$ cat src/rtl/issue_scheduler.sv
// issue_scheduler
//   Clocked front-end for the asynchronous issuer. Two requesters are arbitrated
//   round-robin. The winning instruction word is presented to the issuer on a
//   two-phase interface: iss_data and iss_valid (issuer readyIn) are set up first,
//   then iss_trigger (issuer triggerIn) toggles once. Conditional instructions are
//   held back while flag-setting instructions are still in flight, so the
//   condition is never evaluated against stale CPSR flags.
//
//   Handshake: reqN_valid is a level. When the scheduler takes the word it raises
//   reqN_ready for exactly one cycle, which means "req_data was captured". The
//   requester must then drop valid or present its next word. Only one issue is in
//   flight at a time.
//
// Ports
//   clk, rst_n                  clock, asynchronous active-low reset
//   req0_valid/data/ready       requester 0 (ready is a 1-cycle accept pulse)
//   req1_valid/data/ready       requester 1 (ready is a 1-cycle accept pulse)
//   cpsr                        flags N=31 Z=30 C=29 V=28
//   flag_wb                     1-cycle pulse: one flag-setter has written CPSR
//   iss_rdy_in                  issuer readyOut (asynchronous, synchronised here)
//   iss_data, iss_valid         issuer dataIn, readyIn
//   iss_trigger                 issuer triggerIn; toggles once per issue
//   grant_id                    requester of the current/last issue
//   retire, squash, timeout_err 1-cycle completion pulses
module issue_scheduler #(
  parameter int SYNC_STAGES = 2,
  parameter int SETUP_CYC   = 2,
  parameter int MAX_FLAGS   = 3,
  parameter int TIMEOUT     = 64
) (
  input  logic        clk,
  input  logic        rst_n,
  input  logic        req0_valid,
  input  logic [31:0] req0_data,
  output logic        req0_ready,
  input  logic        req1_valid,
  input  logic [31:0] req1_data,
  output logic        req1_ready,
  input  logic [31:0] cpsr,
  input  logic        flag_wb,
  input  logic        iss_rdy_in,
  output logic [31:0] iss_data,
  output logic        iss_valid,
  output logic        iss_trigger,
  output logic        grant_id,
  output logic        retire,
  output logic        squash,
  output logic        timeout_err
);

  localparam int CW = $clog2(MAX_FLAGS + 1);
  localparam int SW = (SETUP_CYC > 1) ? $clog2(SETUP_CYC) : 1;
  localparam int TW = (TIMEOUT > 1) ? $clog2(TIMEOUT) : 1;

  typedef enum logic [2:0] {
    S_IDLE    = 3'd0,
    S_LOAD    = 3'd1,
    S_FIRE    = 3'd2,
    S_WAIT_LO = 3'd3,
    S_WAIT_HI = 3'd4
  } state_t;

  state_t               state;
  logic                 rr;          // preferred requester when both are eligible
  logic                 cur_setter;  // the issue in flight sets flags
  logic                 cond_ok;     // condition result sampled at FIRE
  logic [SW-1:0]        setup_cnt;
  logic [TW-1:0]        wait_cnt;
  logic [CW-1:0]        flag_cnt;
  logic [SYNC_STAGES-1:0] rdy_sync;
  logic                 rdy_s;

  // Only the flag nibble of cpsr is meaningful here.
  logic unused_cpsr_bits;
  assign unused_cpsr_bits = ^cpsr[27:0];

  function automatic logic is_setter(input logic [31:0] w);
    return (w[27:26] == 2'b00) && w[20];
  endfunction

  function automatic logic is_cond(input logic [31:0] w);
    return w[31:28] != 4'b1110;
  endfunction

  function automatic logic cond_pass(input logic [3:0] cond, input logic [3:0] f);
    logic n, z, c, v;
    {n, z, c, v} = f;
    case (cond)
      4'b0000: return z;                 // EQ
      4'b0001: return !z;                // NE
      4'b0010: return c;                 // CS
      4'b0011: return !c;                // CC
      4'b0100: return n;                 // MI
      4'b0101: return !n;                // PL
      4'b0110: return v;                 // VS
      4'b0111: return !v;                // VC
      4'b1000: return c && !z;           // HI
      4'b1001: return !c || z;           // LS
      4'b1010: return n == v;            // GE
      4'b1011: return n != v;            // LT
      4'b1100: return !z && (n == v);    // GT
      4'b1101: return z || (n != v);     // LE
      4'b1110: return 1'b1;              // AL
      default: return 1'b0;              // NV
    endcase
  endfunction

  // Synchroniser resets to the issuer's idle level (ready high) so a grant
  // right after reset cannot mistake an unfilled pipeline for "accepted".
  always_ff @(posedge clk or negedge rst_n) begin
    if (!rst_n) begin
      rdy_sync <= {SYNC_STAGES{1'b1}};
    end else begin
      rdy_sync <= {rdy_sync[SYNC_STAGES-2:0], iss_rdy_in};
    end
  end
  assign rdy_s = rdy_sync[SYNC_STAGES-1];

  // Arbitration
  logic blocked0, blocked1, elig0, elig1, gnt_any, gnt_sel;
  logic [31:0] gnt_word;

  always_comb begin
    blocked0 = (is_cond(req0_data) && (flag_cnt != '0)) ||
               (is_setter(req0_data) && (flag_cnt == CW'(MAX_FLAGS)));
    blocked1 = (is_cond(req1_data) && (flag_cnt != '0)) ||
               (is_setter(req1_data) && (flag_cnt == CW'(MAX_FLAGS)));
    elig0    = req0_valid && !blocked0;
    elig1    = req1_valid && !blocked1;
    gnt_any  = elig0 || elig1;
    gnt_sel  = (elig0 && elig1) ? rr : elig1;
    gnt_word = gnt_sel ? req1_data : req0_data;
  end

  // Handshake wait outcomes
  logic lo_done, hi_done, to_hit;

  always_comb begin
    lo_done = (state == S_WAIT_LO) && !rdy_s;
    hi_done = (state == S_WAIT_HI) && rdy_s;
    to_hit  = ((state == S_WAIT_LO) || (state == S_WAIT_HI)) &&
              !lo_done && !hi_done && (wait_cnt == TW'(TIMEOUT - 1));
  end

  // Outstanding flag-setter counter. A timed-out setter will never be
  // acknowledged by flag_wb, so its slot is released here. flag_wb with an
  // empty counter has nothing to acknowledge and is dropped.
  logic          cnt_inc, wb_eff, force_dec;
  logic [CW+1:0] cnt_sum, cnt_dec, cnt_nxt;

  always_comb begin
    cnt_inc   = (state == S_FIRE) && cur_setter;
    wb_eff    = flag_wb && (flag_cnt != '0);
    force_dec = to_hit && cur_setter;
    cnt_sum   = {2'b00, flag_cnt} + (CW+2)'(cnt_inc);
    cnt_dec   = (CW+2)'(wb_eff) + (CW+2)'(force_dec);
    cnt_nxt   = (cnt_sum > cnt_dec) ? (cnt_sum - cnt_dec) : '0;
  end

  always_ff @(posedge clk or negedge rst_n) begin
    if (!rst_n) begin
      flag_cnt <= '0;
    end else begin
      flag_cnt <= cnt_nxt[CW-1:0];
    end
  end

  // Main FSM; all interface outputs are registered here.
  always_ff @(posedge clk or negedge rst_n) begin
    if (!rst_n) begin
      state       <= S_IDLE;
      rr          <= 1'b0;
      cur_setter  <= 1'b0;
      cond_ok     <= 1'b0;
      setup_cnt   <= '0;
      wait_cnt    <= '0;
      req0_ready  <= 1'b0;
      req1_ready  <= 1'b0;
      iss_data    <= '0;
      iss_valid   <= 1'b0;
      iss_trigger <= 1'b0;
      grant_id    <= 1'b0;
      retire      <= 1'b0;
      squash      <= 1'b0;
      timeout_err <= 1'b0;
    end else begin
      req0_ready  <= 1'b0;
      req1_ready  <= 1'b0;
      retire      <= 1'b0;
      squash      <= 1'b0;
      timeout_err <= 1'b0;
      case (state)
        S_IDLE: begin
          if (gnt_any) begin
            iss_data   <= gnt_word;
            iss_valid  <= 1'b1;
            req0_ready <= !gnt_sel;
            req1_ready <= gnt_sel;
            grant_id   <= gnt_sel;
            rr         <= !gnt_sel;
            cur_setter <= is_setter(gnt_word);
            setup_cnt  <= '0;
            state      <= S_LOAD;
          end
        end
        S_LOAD: begin
          // iss_data/iss_valid were set at grant and stay frozen until the
          // issuer accepts, covering the setup window before the toggle.
          if (setup_cnt == SW'(SETUP_CYC - 1)) begin
            state <= S_FIRE;
          end else begin
            setup_cnt <= setup_cnt + 1'b1;
          end
        end
        S_FIRE: begin
          iss_trigger <= !iss_trigger;
          cond_ok     <= cond_pass(iss_data[31:28], cpsr[31:28]);
          wait_cnt    <= '0;
          state       <= S_WAIT_LO;
        end
        S_WAIT_LO: begin
          if (lo_done) begin
            iss_valid <= 1'b0;
            wait_cnt  <= '0;
            if (cond_ok) begin
              state <= S_WAIT_HI;
            end else begin
              squash <= 1'b1;
              state  <= S_IDLE;
            end
          end else if (to_hit) begin
            timeout_err <= 1'b1;
            iss_valid   <= 1'b0;
            state       <= S_IDLE;
          end else begin
            wait_cnt <= wait_cnt + 1'b1;
          end
        end
        S_WAIT_HI: begin
          if (hi_done) begin
            retire <= 1'b1;
            state  <= S_IDLE;
          end else if (to_hit) begin
            timeout_err <= 1'b1;
            iss_valid   <= 1'b0;
            state       <= S_IDLE;
          end else begin
            wait_cnt <= wait_cnt + 1'b1;
          end
        end
        default: state <= S_IDLE;
      endcase
    end
  end

endmodule

$ cat config.mk
export PLATFORM = ihp-sg13g2
export DESIGN_NAME = issue_scheduler
export DESIGN_NICKNAME = d
export VERILOG_FILES = /design/src/rtl/issue_scheduler.sv
export SDC_FILE = /design/constraint.sdc
export NUM_CORES = 1
export LEC_CHECK = 0
export ABC_AREA = 0
export BUFFER_PORTS_ARGS = -buffer_cell sg13g2_buf_4
export CAP_MARGIN = 5
export CORE_ASPECT_RATIO = 1.75
export CORE_MARGIN = 20
export CORE_UTILIZATION = 45
export DETAILED_ROUTE_END_ITERATION = 8
export HOLD_SLACK_MARGIN = 0.1
export PLACE_DENSITY = 0.78
export SLEW_MARGIN = 20
export SYNTH_ARGS = -nofsm -noshare
export SYNTH_HDL_FRONTEND = slang
export SYNTH_SLANG_ARGS = --single-unit
$ cat constraint.sdc
create_clock -name clk -period 1.2 [get_ports clk]
set_input_delay 0.06 -clock clk [delete_from_list [all_inputs] [get_ports clk]]
set_output_delay 0.06 -clock clk [all_outputs]
set_load 0.01 [all_outputs]
==> results of run 1 <==
-- cells in the final DEF, fill, tap and decap left out, types with 11 or more instances in the layout --
cell type / instances
sg13g2_buf_1: 53
sg13g2_inv_1: 32
sg13g2_buf_2: 18
sg13g2_nand2_1: 11
sg13g2_nand3_1: 126
sg13g2_buf_16: 16
sg13g2_dlygate4sd3_1: 69
sg13g2_dfrbpq_1: 55
sg13g2_o21ai_1: 25
sg13g2_a22oi_1: 15
sg13g2_buf_8: 13
sg13g2_buf_4: 120
-- worst max-delay path, delay by kind of cell, from the launching register on --
family / cells / cell delay (ns)
buffers and inverters: 3 / 0.34
DFF: 1 / 0.20
and+or+nand+nor: 5 / 0.58
-- power groups by stage --
stage               Clock [mW]  Combinational (mW)  Sequential [mW]
floorplan                    0                1.43             3.89
global placement             0                2.93             3.82
detailed placement           0                2.99             3.84
CTS                       2.78                3.17             3.83
global route              2.87                3.73             3.89
finish                    2.75                3.46             3.85
-- stage by stage --
stage / area [um2] / setup WS (ns) / util, %
6_report: 10100 / -0.0281 / 79.8
4_1_cts: 9800 / 0.00296 / 77.8
2_1_floorplan: 5790 / 0.0517 / -
3_5_place_dp: 7860 / -0.0323 / 62.4
3_3_place_gp: 7860 / 0.0154 / 62.4
5_1_grt: 10100 / -0.0821 / 79.8
-- flip-flops by register name, indices dropped and copies added, names as in the netlist, 2 cells and up --
register / cells
wait_cnt: 6
rdy_sync: 2
iss_data: 32
state: 3
flag_cnt: 2
-- routing by layer --
metal	global-route usage [%]	up-vias	share of wire (%)
Metal5	0	-	0.10
Metal4	1.45	2	11
Metal3	11.1	269	30
Metal2	32.4	1863	59
Metal1	-	1955	-
-- cell families after synthesis --
kind of cell | share of synthesized area [%]
simple gates | 32.7
compound gates | 10.1
flops | 48.2
buf+inv | 6.77
xor+xnor | 1.25
mux | 0.940
-- cell type report --
| cell class | instances | area share (%) |
|---|---|---|
| Sequential cell | 57 | 27.8 |
| Multi-Input combinational cell | 269 | 26.2 |
| Clock inverter | 7 | 0.379 |
| Inverter | 25 | 1.35 |
| Clock buffer | 17 | 7.45 |
| Timing Repair Buffer | 272 | 36.8 |
-- worst min-delay path by stage --
stage / end / cells after the start
final: cond_ok / 6
after global routing: iss_data[20] / 5
after CTS: iss_data[20] / 5
after detailed placement: rdy_sync[0] / 2
after global placement: rdy_sync[0] / 2
after floorplan: rdy_sync[0] / 1
-- repair_timing --
item / 4_1_cts / 5_1_grt
pin swaps: 1 / 27
endpoints found under the hold margin: 44 / 0
resized for setup: 4 / 29
setup endpoints to repair: 27 / 42
setup buffers: 1 / 31
hold buffers: 69 / 0
==> results.py, run 1 <==
metrics = {
    "run_status": {
        "status": "finished with violations",
        "failed_checks": "max-fanout violations, negative setup slack",
    },
    "detailed_routing": {
        "metal4RoutedLength_um": 2040,
        "metal3_length_um": 5690,
        "drt_drc_violations_left": 0,
        "route.vias.total": 4089,
        "final_routed_wirelength_um": 18800,
        "vias_per_cell": 6.32,
        "route.layer.metal2.wl_um": 11100,
        "wl_per_cell_um": 29.1,
        "first_pass_iters": 5,
        "ant_nets": 0,
        "drt-initial-drc-count": 416,
    },
    "floorplan": {
        "floorplan.die_area_mm2": 0.0239,
        "dieHeight_um": 190,
        "ioPinCount": 142,
        "initial_utilization_pct": 46.0,
        "num_tap_cells": 0,
        "core.rowCount": 39,
        "die_width_um": 126,
        "design.core.area_mm2": 0.0126,
    },
    "flow_run": {
        "timing.max_cap.violations": 0,
    },
    "setup_path": {
        "timing.rr.end": "iss_data[30]",
        "timing.setup.critical_path_class": "flip-flop to flip-flop",
        "cell_chain_critical_path": "nand2_2, or4_1, nand4_1, buf_2, buf_1, buf_1, nand3_1, nand3_1",
        "cp_max_fo": 6,
        "worst_endpoint_data_arrival_time_ns": 1.40,
        "rrSetupSlack_ns": -0.03,
        "end_kind": "flip-flop",
        "r2r_start": "flag_cnt[1]",
        "critical_path.endpoint": "iss_data[30]",
        "timing.critical_path.slowest_cell_delay_ns": 0.24,
        "slowest_stage": "sg13g2_or4_1",
        "cp_data_required_time_ns": 1.37,
        "r2r.worst_path.cells": 8,
        "crit_start": "flag_cnt[1]",
        "setup.worst_path.start_class": "flip-flop",
    },
    "synthesis": {
        "post-synth-top-area-cell": "sg13g2_dfrbpq_1",
        "synth.most_common_cell": "sg13g2_nand3_1",
        "synth_warnings": 1,
        "ys_top_cells_by_area": "sg13g2_dfrbpq_1 (48%), sg13g2_nand3_1 (20%), sg13g2_o21ai_1 (3.9%)",
        "ys_ff_latch": 57,
        "synth_common_cells": "sg13g2_nand3_1 (126), sg13g2_dfrbpq_1 (57), sg13g2_inv_1 (25), sg13g2_o21ai_1 (25)",
        "seq_area_frac_synth_pct": 48.2,
        "post_synth_num_cell_types": 30,
        "post_synth_instance_area_mm2": 0.00579,
        "yosys_most_used_dff": "sg13g2_dfrbpq_1",
        "net_count_of_the_mapped_netlist": 482,
        "synth_area_per_cell_um2": 15.2,
        "synthesis.instances": 380,
        "fraction_of_post_synthesis_cell_area_in_the_top_cell_type_by_area_pct": 48.2,
    },
    "timing": {
        "grt_setup_unrepaired": "yes",
        "setup_slack_after_layout_ns": -0.0281,
        "fanout_violations": 1,
        "tightest_slew_margin_relative_to_the_limit_pct": 90.3,
        "worstMarginPinSlew_ns": 0.243,
        "report.final.hold_viol_count": 0,
        "slew_violations": 0,
        "totalNegativeSetupSlack_ns": -0.0480,
        "min_period_ns": 1.23,
        "final.setup_skew_ns": 0.00518,
        "hold-worst-slack_ns": 0.171,
        "setup_violation_total_in_the_final_timing_report": 4,
        "min_period_over_period_pct": 102,
        "clock.fmax_ghz": 0.814,
    },
    "placed_design": {
        "dp_cells": 529,
        "buffer_ports.inserted": 113,
        "routabilityCongestion": 0.561,
        "dp_hpwl_um": 12500,
    },
    "clock_network": {
        "cts-htree-levels": 4,
        "clk_root_buffer_cell": "sg13g2_buf_8",
        "worst_skew_pair.late_latency_ns": 0.29,
        "cts-buffers-inserted": 17,
        "path_clk_slew_ns": 0.03,
        "clock_sink_count": 57,
        "cts_max_path_buffers": 2,
        "tritoncts_clock_tree": "built",
    },
    "grt": {
        "wire_length_of_the_first_global_routing_pass_um": 27000,
        "gr-total-overflow": 0,
        "globalRouteTotalUtil_pct": 10.5,
        "via_count_of_the_first_global_routing_pass": 3716,
        "antenna_found_initial": 0,
        "maximum_number_of_pins_on_one_net_before_global_route_repair": 17,
    },
    "min_path": {
        "hold_class": "input port to flip-flop",
        "holdCritStartpoint": "cpsr[28]",
    },
    "finish": {
        "final-instance-count-excl-fill": 647,
        "area.sequential_mm2": 0.00280,
        "layout.filler_cells": 447,
        "final_layout_size_suffix_gt1_share_pct": 27.7,
        "number_of_inserted_diodes": 0,
        "multiInputGateArea_mm2": 0.00264,
        "final_nets": 744,
        "synthesis_to_finish_area_growth_pct": 73.6,
    },
    "power": {
        "combPwrFrac_pct": 34.4,
        "power.clock.fraction_pct": 27.3,
        "fin_total_pwr_mw": 10.1,
        "seq_power_share_pct": 38.2,
        "power.leakage_nw": 281,
        "sw_frac_of_total_pct": 26.9,
        "pwr_density_cell_mw_per_mm2": 1000,
        "max-vdd-ir-drop_mv": 10.5,
        "total_switching_power_mw": 2.70,
        "power_report.internal_total_mw": 7.36,
    },
}
Note: power is estimated with default switching activity, not from simulation.
==> run 2: changes to the inputs <==
--- a/config.mk
+++ b/config.mk
@@ -14,6 +14,7 @@
 export DETAILED_ROUTE_END_ITERATION = 8
 export HOLD_SLACK_MARGIN = 0.1
 export PLACE_DENSITY = 0.78
+export SKIP_CTS_REPAIR_TIMING = 1
 export SLEW_MARGIN = 20
 export SYNTH_ARGS = -nofsm -noshare
 export SYNTH_HDL_FRONTEND = slang
==> run 2 against run 1 <==
Net effect: the flow still finishes with violations (max-fanout violations, negative setup slack); critical path depth is 1 lower; sequential power hardly changed; critical path type unchanged; highest routed layer is now Metal4; clock power hardly changed; first-iteration DRC count is 21% lower; total power is 0.95% lower; final area is 0.92% lower; wire length is 2.7% lower; via count is 1.9% lower; sequential cell count stayed put; largest power group unchanged; combinational power is 2% lower; worst hold slack worse by 0.053 ns; global-route usage is 1.3 points lower.
==> results.py, run 2 (synthesized netlist as in run 1, its figures left out) <==
metrics = {
    "grt": {
        "wire_length_of_the_first_global_routing_pass_um": 23900,
        "antenna_found_initial": 0,
        "via_count_of_the_first_global_routing_pass": 3380,
        "gr-total-overflow": 0,
        "maximum_number_of_pins_on_one_net_before_global_route_repair": 17,
        "globalRouteTotalUtil_pct": 9.22,
    },
    "finish": {
        "final_layout_size_suffix_gt1_share_pct": 28.3,
        "synthesis_to_finish_area_growth_pct": 72.0,
        "final_nets": 729,
        "largest_registers": "iss_data: 32 flops, wait_cnt: 6 flops, state: 3 flops",
        "reg_with_most_ffs": "iss_data",
        "final-instance-count-excl-fill": 632,
        "layout.filler_cells": 461,
        "number_of_inserted_diodes": 0,
        "most-common-layout-cells": "sg13g2_nand3_1 (126), sg13g2_buf_4 (122), sg13g2_dlygate4sd3_1 (69)",
        "largest_reg_flops": 32,
        "layout_commonest_cell": "sg13g2_nand3_1",
    },
    "clock_network": {
        "path_clk_slew_ns": 0.03,
        "cts-htree-levels": 4,
        "cts-buffers-inserted": 17,
        "cts_max_path_buffers": 2,
        "worst_skew_pair.late_latency_ns": 0.29,
        "clock_sink_count": 57,
        "clk_root_buffer_cell": "sg13g2_buf_8",
        "tritoncts_clock_tree": "built",
    },
    "timing": {
        "final.setup_skew_ns": 0.00586,
        "report.final.hold_viol_count": 0,
        "fanout_violations": 1,
        "grt_setup_unrepaired": "yes",
        "setup_slack_after_layout_ns": -0.0143,
        "slew_violations": 0,
        "clock.fmax_ghz": 0.823,
        "worstMarginPinSlew_ns": 0.265,
        "min_period_ns": 1.21,
        "min_period_over_period_pct": 101,
        "setup_violation_total_in_the_final_timing_report": 2,
        "tightest_slew_margin_relative_to_the_limit_pct": 89.4,
    },
    "placed_design": {
        "dp_hpwl_um": 12500,
        "dp_cells": 529,
        "routabilityCongestion": 0.561,
        "buffer_ports.inserted": 113,
        "preCtsSetupSlack_ns": -0.0323,
    },
    "floorplan": {
        "dieHeight_um": 190,
        "initial_utilization_pct": 46.0,
        "ioPinCount": 142,
        "die_width_um": 126,
        "num_tap_cells": 0,
        "core.rowCount": 39,
        "design.core.area_mm2": 0.0126,
        "floorplan.die_area_mm2": 0.0239,
    },
    "setup_path": {
        "cp_max_fo": 8,
        "rrSetupSlack_ns": -0.01,
        "cp_data_required_time_ns": 1.36,
        "timing.critical_path.slowest_cell_delay_ns": 0.26,
        "slowest_stage": "sg13g2_nand4_1",
        "end_kind": "flip-flop",
        "r2r_start": "flag_cnt[1]",
        "r2r.worst_path.cells": 7,
        "timing.rr.end": "iss_data[2]",
        "timing.setup.critical_path_class": "flip-flop to flip-flop",
        "cell_chain_critical_path": "nor2_2, a21o_1, nand4_1, buf_8, buf_8, nand3_1, nand3_1",
        "worst_endpoint_data_arrival_time_ns": 1.37,
        "setup.worst_path.start_class": "flip-flop",
    },
    "min_path": {
        "whs_path_depth": 5,
        "holdCritStartpoint": "cpsr[30]",
        "holdPathEnd": "cond_ok",
        "hold_class": "input port to flip-flop",
    },
    "detailed_routing": {
        "wl_per_cell_um": 28.9,
        "drt-initial-drc-count": 329,
        "vias_per_cell": 6.34,
        "ant_nets": 0,
        "route.vias.total": 4010,
        "metal3_length_um": 5710,
        "final_routed_wirelength_um": 18300,
        "metal4RoutedLength_um": 1700,
        "first_pass_iters": 4,
        "drt_drc_violations_left": 0,
        "route.layer.metal2.wl_um": 10900,
    },
    "power": {
        "pwr_density_cell_mw_per_mm2": 1000,
        "power.leakage_nw": 285,
        "max-vdd-ir-drop_mv": 7.53,
    },
    "run_status": {
        "status": "finished with violations",
        "failed_checks": "max-fanout violations, negative setup slack",
    },
    "flow_run": {
        "timing.max_cap.violations": 0,
    },
}
## run 2: through the flow
step           util, %  area, um2  power [mW]  hold slack, ns  setup TNS (ns)
3_5_place_dp      62.4       7860        6.83           0.183          -0.255
2_1_floorplan        -       5790        5.32           0.111               0
5_1_grt           79.1       9960        10.4           0.114          -0.833
3_3_place_gp      62.4       7860        6.74           0.184               0
4_1_cts           68.7       8650        9.62          -0.128          -0.462
6_report          79.1       9960        9.96           0.117         -0.0145
## run 2: per-layer routing
layer / track usage, % / part of all wire, % / vias up
Metal1: - / - / 1918
Metal2: 28.2 / 59 / 1860
Metal5: 0 / 0 / -
Metal3: 10.7 / 31 / 232
Metal4: 0.255 / 9.3 / 0
## run 2: layout make-up
class                           count  area (um2)  share of cell area [%]
Clock buffer                       17         749                    7.52
Multi-Input combinational cell    269        2630                    26.4
Sequential cell                    57        2800                    28.1
Inverter                           25         136                    1.37
Clock inverter                      7        38.1                   0.382
Timing Repair Buffer              257        3610                    36.2
## run 2: power breakdown
group	internal (mW)	switching (mW)
sequential	3.54	0.304
clock	2.01	0.740
combinational	1.76	1.61
total	7.31	2.66
## run 2: worst max path at each step
| stage | start | to | slack (ns) | cells after the start |
|---|---|---|---|---|
| 3_3_place_gp | state[1] | iss_data[21] | 0.02 | 7 |
| 4_1_cts | state[1] | iss_data[17] | -0.04 | 7 |
| 3_5_place_dp | state[1] | iss_data[17] | -0.03 | 7 |
| 5_1_grt | flag_cnt[0] | iss_data[2] | -0.08 | 7 |
| 2_1_floorplan | flag_cnt[1] | iss_data[27] | 0.05 | 8 |
| 6_report | flag_cnt[1] | iss_data[2] | -0.01 | 7 |
## run 2: critical path, delay by kind of cell, from the launching register on
kind | cells | cell delay, ns
buf+inv | 2 | 0.25
simple gates | 4 | 0.51
compound gates | 1 | 0.13
flops | 1 | 0.19
==> run 3: changes to the inputs <==
--- a/config.mk
+++ b/config.mk
@@ -5,12 +5,12 @@
 export SDC_FILE = /design/constraint.sdc
 export NUM_CORES = 1
 export LEC_CHECK = 0
-export ABC_AREA = 0
+export ABC_AREA = 1
 export BUFFER_PORTS_ARGS = -buffer_cell sg13g2_buf_4
 export CAP_MARGIN = 5
 export CORE_ASPECT_RATIO = 1.75
 export CORE_MARGIN = 20
-export CORE_UTILIZATION = 45
+export CORE_UTILIZATION = 44
 export DETAILED_ROUTE_END_ITERATION = 8
 export HOLD_SLACK_MARGIN = 0.1
 export PLACE_DENSITY = 0.78
==> run 3 against run 2 <==
Net effect: the flow still finishes with violations (max-fanout violations, negative setup slack); count of clock-buffer cells in the layout did not move; combinational power rose by 4%; worst setup slack got worse by 0.18 ns; clock power rose by 2%; highest routed layer is now Metal5.
==> results.py, run 3 <==
metrics = {
    "run_status": {
        "status": "finished with violations",
        "failed_checks": "max-fanout violations, negative setup slack",
    },
    "finish": {
        "largest_registers": "iss_data: 32 flops, wait_cnt: 6 flops, state: 3 flops",
        "layout.filler_cells": 336,
        "multiInputGateArea_mm2": 0.00238,
        "layout_commonest_cell": "sg13g2_buf_4",
        "final_layout_size_suffix_gt1_share_pct": 34.4,
        "number_of_inserted_diodes": 0,
        "largest_reg_flops": 32,
        "synthesis_to_finish_area_growth_pct": 82.7,
        "area.sequential_mm2": 0.00281,
        "share_of_the_core_filled_with_cells_pct": 84.2,
        "most-common-layout-cells": "sg13g2_buf_4 (115), sg13g2_nand2_1 (89), sg13g2_dlygate4sd3_1 (64)",
        "reg_with_most_ffs": "iss_data",
        "final-instance-count-excl-fill": 630,
        "final_nets": 727,
    },
    "timing": {
        "tightest_slew_margin_relative_to_the_limit_pct": 90.7,
        "fanout_violations": 1,
        "min_period_over_period_pct": 116,
        "min_period_ns": 1.39,
        "grt_setup_unrepaired": "yes",
        "slew_violations": 0,
        "setup_violation_total_in_the_final_timing_report": 39,
        "report.final.hold_viol_count": 0,
        "totalNegativeSetupSlack_ns": -4.93,
        "setup_slack_after_layout_ns": -0.192,
        "worstMarginPinSlew_ns": 0.234,
        "final.setup_skew_ns": 0.00714,
        "clock.fmax_ghz": 0.718,
    },
    "grt": {
        "antenna_found_initial": 0,
        "maximum_number_of_pins_on_one_net_before_global_route_repair": 17,
        "groute.layer.metal4.usage_pct": 0.0632,
        "wire_length_of_the_first_global_routing_pass_um": 20700,
        "gr-usage-metal2_pct": 25.8,
        "globalRouteTotalUtil_pct": 8.48,
        "via_count_of_the_first_global_routing_pass": 2929,
        "globalRoutemetal3Util_pct": 10.3,
        "global_route.peak_usage_layer": "Metal2",
        "gr-total-overflow": 0,
    },
    "setup_path": {
        "cp_max_fo": 8,
        "rrSetupSlack_ns": -0.19,
        "timing.critical_path.slowest_cell_delay_ns": 0.20,
        "setup.worst_path.start_class": "flip-flop",
        "slowest_stage": "sg13g2_dfrbpq_2",
        "cp_data_required_time_ns": 1.36,
        "worst_endpoint_data_arrival_time_ns": 1.55,
        "end_kind": "flip-flop",
        "cell_chain_critical_path": "nand2_2, inv_1, nand4_1, nand4_1, nand2_2, buf_1, nor2_2, buf_2, buf_8, nand2_1, nand3_1",
        "timing.setup.critical_path_class": "flip-flop to flip-flop",
        "cp_bufs_invs": 4,
        "timing.critical_path.max_delay_family": "simple AND/OR/NAND/NOR gates",
    },
    "clock_network": {
        "cts-buffers-inserted": 17,
        "tritoncts_clock_tree": "built",
        "clk_root_buffer_cell": "sg13g2_buf_8",
        "clock_sink_count": 57,
        "worst_skew_pair.late_latency_ns": 0.29,
        "path_clk_slew_ns": 0.03,
        "cts-htree-levels": 4,
        "cts_max_path_buffers": 2,
    },
    "synthesis": {
        "synth_area_per_cell_um2": 14.6,
        "fraction_of_post_synthesis_cell_area_in_the_top_cell_type_by_area_pct": 52.5,
        "synth_common_cells": "sg13g2_nand2_1 (121), sg13g2_dfrbpq_1 (57), sg13g2_nand3_1 (48), sg13g2_inv_1 (36), sg13g2_nor2_1 (21)",
        "synthesis.instances": 364,
        "synth_warnings": 1,
        "synth.most_common_cell": "sg13g2_nand2_1",
        "post_synth_num_cell_types": 26,
        "yosys_most_used_dff": "sg13g2_dfrbpq_1",
        "ys_ff_latch": 57,
        "ys_top_cells_by_area": "sg13g2_dfrbpq_1 (52%), sg13g2_nand2_1 (16%), sg13g2_nand3_1 (8.2%)",
        "net_count_of_the_mapped_netlist": 466,
        "post_synth_instance_area_mm2": 0.00532,
        "seq_area_frac_synth_pct": 52.5,
        "post-synth-top-area-cell": "sg13g2_dfrbpq_1",
    },
    "power": {
        "max-vdd-ir-drop_mv": 13.8,
        "pwr_density_cell_mw_per_mm2": 1070,
        "power.leakage_nw": 244,
    },
    "placed_design": {
        "buffer_ports.inserted": 113,
        "dp_hpwl_um": 10900,
        "preCtsSetupSlack_ns": -0.0763,
        "routabilityCongestion": 0.559,
        "dp_cells": 516,
    },
    "min_path": {
        "hold_class": "input port to flip-flop",
    },
    "floorplan": {
        "initial_utilization_pct": 46.1,
        "design.core.area_mm2": 0.0115,
        "ioPinCount": 142,
        "core.rowCount": 37,
        "die_width_um": 123,
        "floorplan.die_area_mm2": 0.0228,
        "dieHeight_um": 186,
        "num_tap_cells": 0,
    },
    "detailed_routing": {
        "ant_nets": 0,
        "first_pass_iters": 5,
        "wl_per_cell_um": 30.5,
        "route.vias.total": 3878,
        "final_routed_wirelength_um": 19200,
        "drt_drc_violations_left": 0,
        "drt-initial-drc-count": 264,
        "vias_per_cell": 6.16,
    },
    "flow_run": {
        "timing.max_cap.violations": 0,
    },
}
==> run 3: cell types whose count changed after synthesis, sizes merged, moves of 4 or more <==
cell	previous run	this run
nor2	12	25
buf	29	10
nand3	126	48
nor3	7	3
nand4	9	4
inv	25	37
and2	5	0
o21ai	25	19
a22oi	15	1
and3	4	0
nand2	12	121
nand3b	5	0
==> run 3: metal layers <==
layer	up-vias	share of wire [%]	wire (um)
Metal3	303	32	6100
Metal5	-	0.047	9
Metal2	1820	55	10600
Metal1	1751	-	-
Metal4	4	13	2520
==> run 3: cell type report <==
cell class	count	area share (%)
Clock inverter	7	0.392
Multi-Input combinational cell	260	24.5
Clock buffer	17	7.70
Sequential cell	57	28.8
Timing Repair Buffer	252	36.3
Inverter	37	2.22
==> run 3: cells by family (layout without fill, tap and decap cells) <==
logic type | after synthesis | after routing | share of synthesized area (%)
AOI/OAI and AO/OA | 39 | 39 | 7.12
xor gates and xnor gates | 5 | 5 | 1.36
buffers and inverters | 47 | 313 | 6.20
DFF | 57 | 57 | 52.5
muxes | 2 | 2 | 0.682
and+or+nand+nor | 214 | 214 | 32.2
==> run 3: through the flow <==
stage,hold slack (ns),total power [mW],area [um2]
2_1_floorplan,0.111,5.23,5320
3_3_place_gp,0.184,6.73,7410
3_5_place_dp,0.185,6.83,7410
4_1_cts,-0.122,9.64,8200
5_1_grt,0.154,10.8,9730
6_report,0.138,10.4,9730
==> run 3: worst register-to-register path: stages (launching register included) <==
cell and delay (ns):
sg13g2_dfrbpq_2 0.20, sg13g2_nand2_2 0.07, sg13g2_inv_1 0.05, sg13g2_nand4_1 0.19
sg13g2_nand4_1 0.13, sg13g2_nand2_2 0.08, sg13g2_buf_1 0.09, sg13g2_nor2_2 0.07
sg13g2_buf_2 0.13, sg13g2_buf_8 0.10, sg13g2_nand2_1 0.08, sg13g2_nand3_1 0.08
==> run 3: final timing paths <==
check,start,to,cells past startpoint
setup / recovery,flag_cnt[0],iss_data[11],11
hold / removal,req1_data[27],iss_data[27],4
setup reg to reg,flag_cnt[0],iss_data[11],11
hold reg to reg,rdy_sync[0],rdy_sync[1],0
max in group asynchronous,rst_n,wait_cnt[1],4
min in group asynchronous,rst_n,rr,2
==> run 3: power by group <==
part | internal (mW) | switching, mW
clock | 2.01 | 0.805
combinational | 1.82 | 1.68
sequential | 3.66 | 0.395
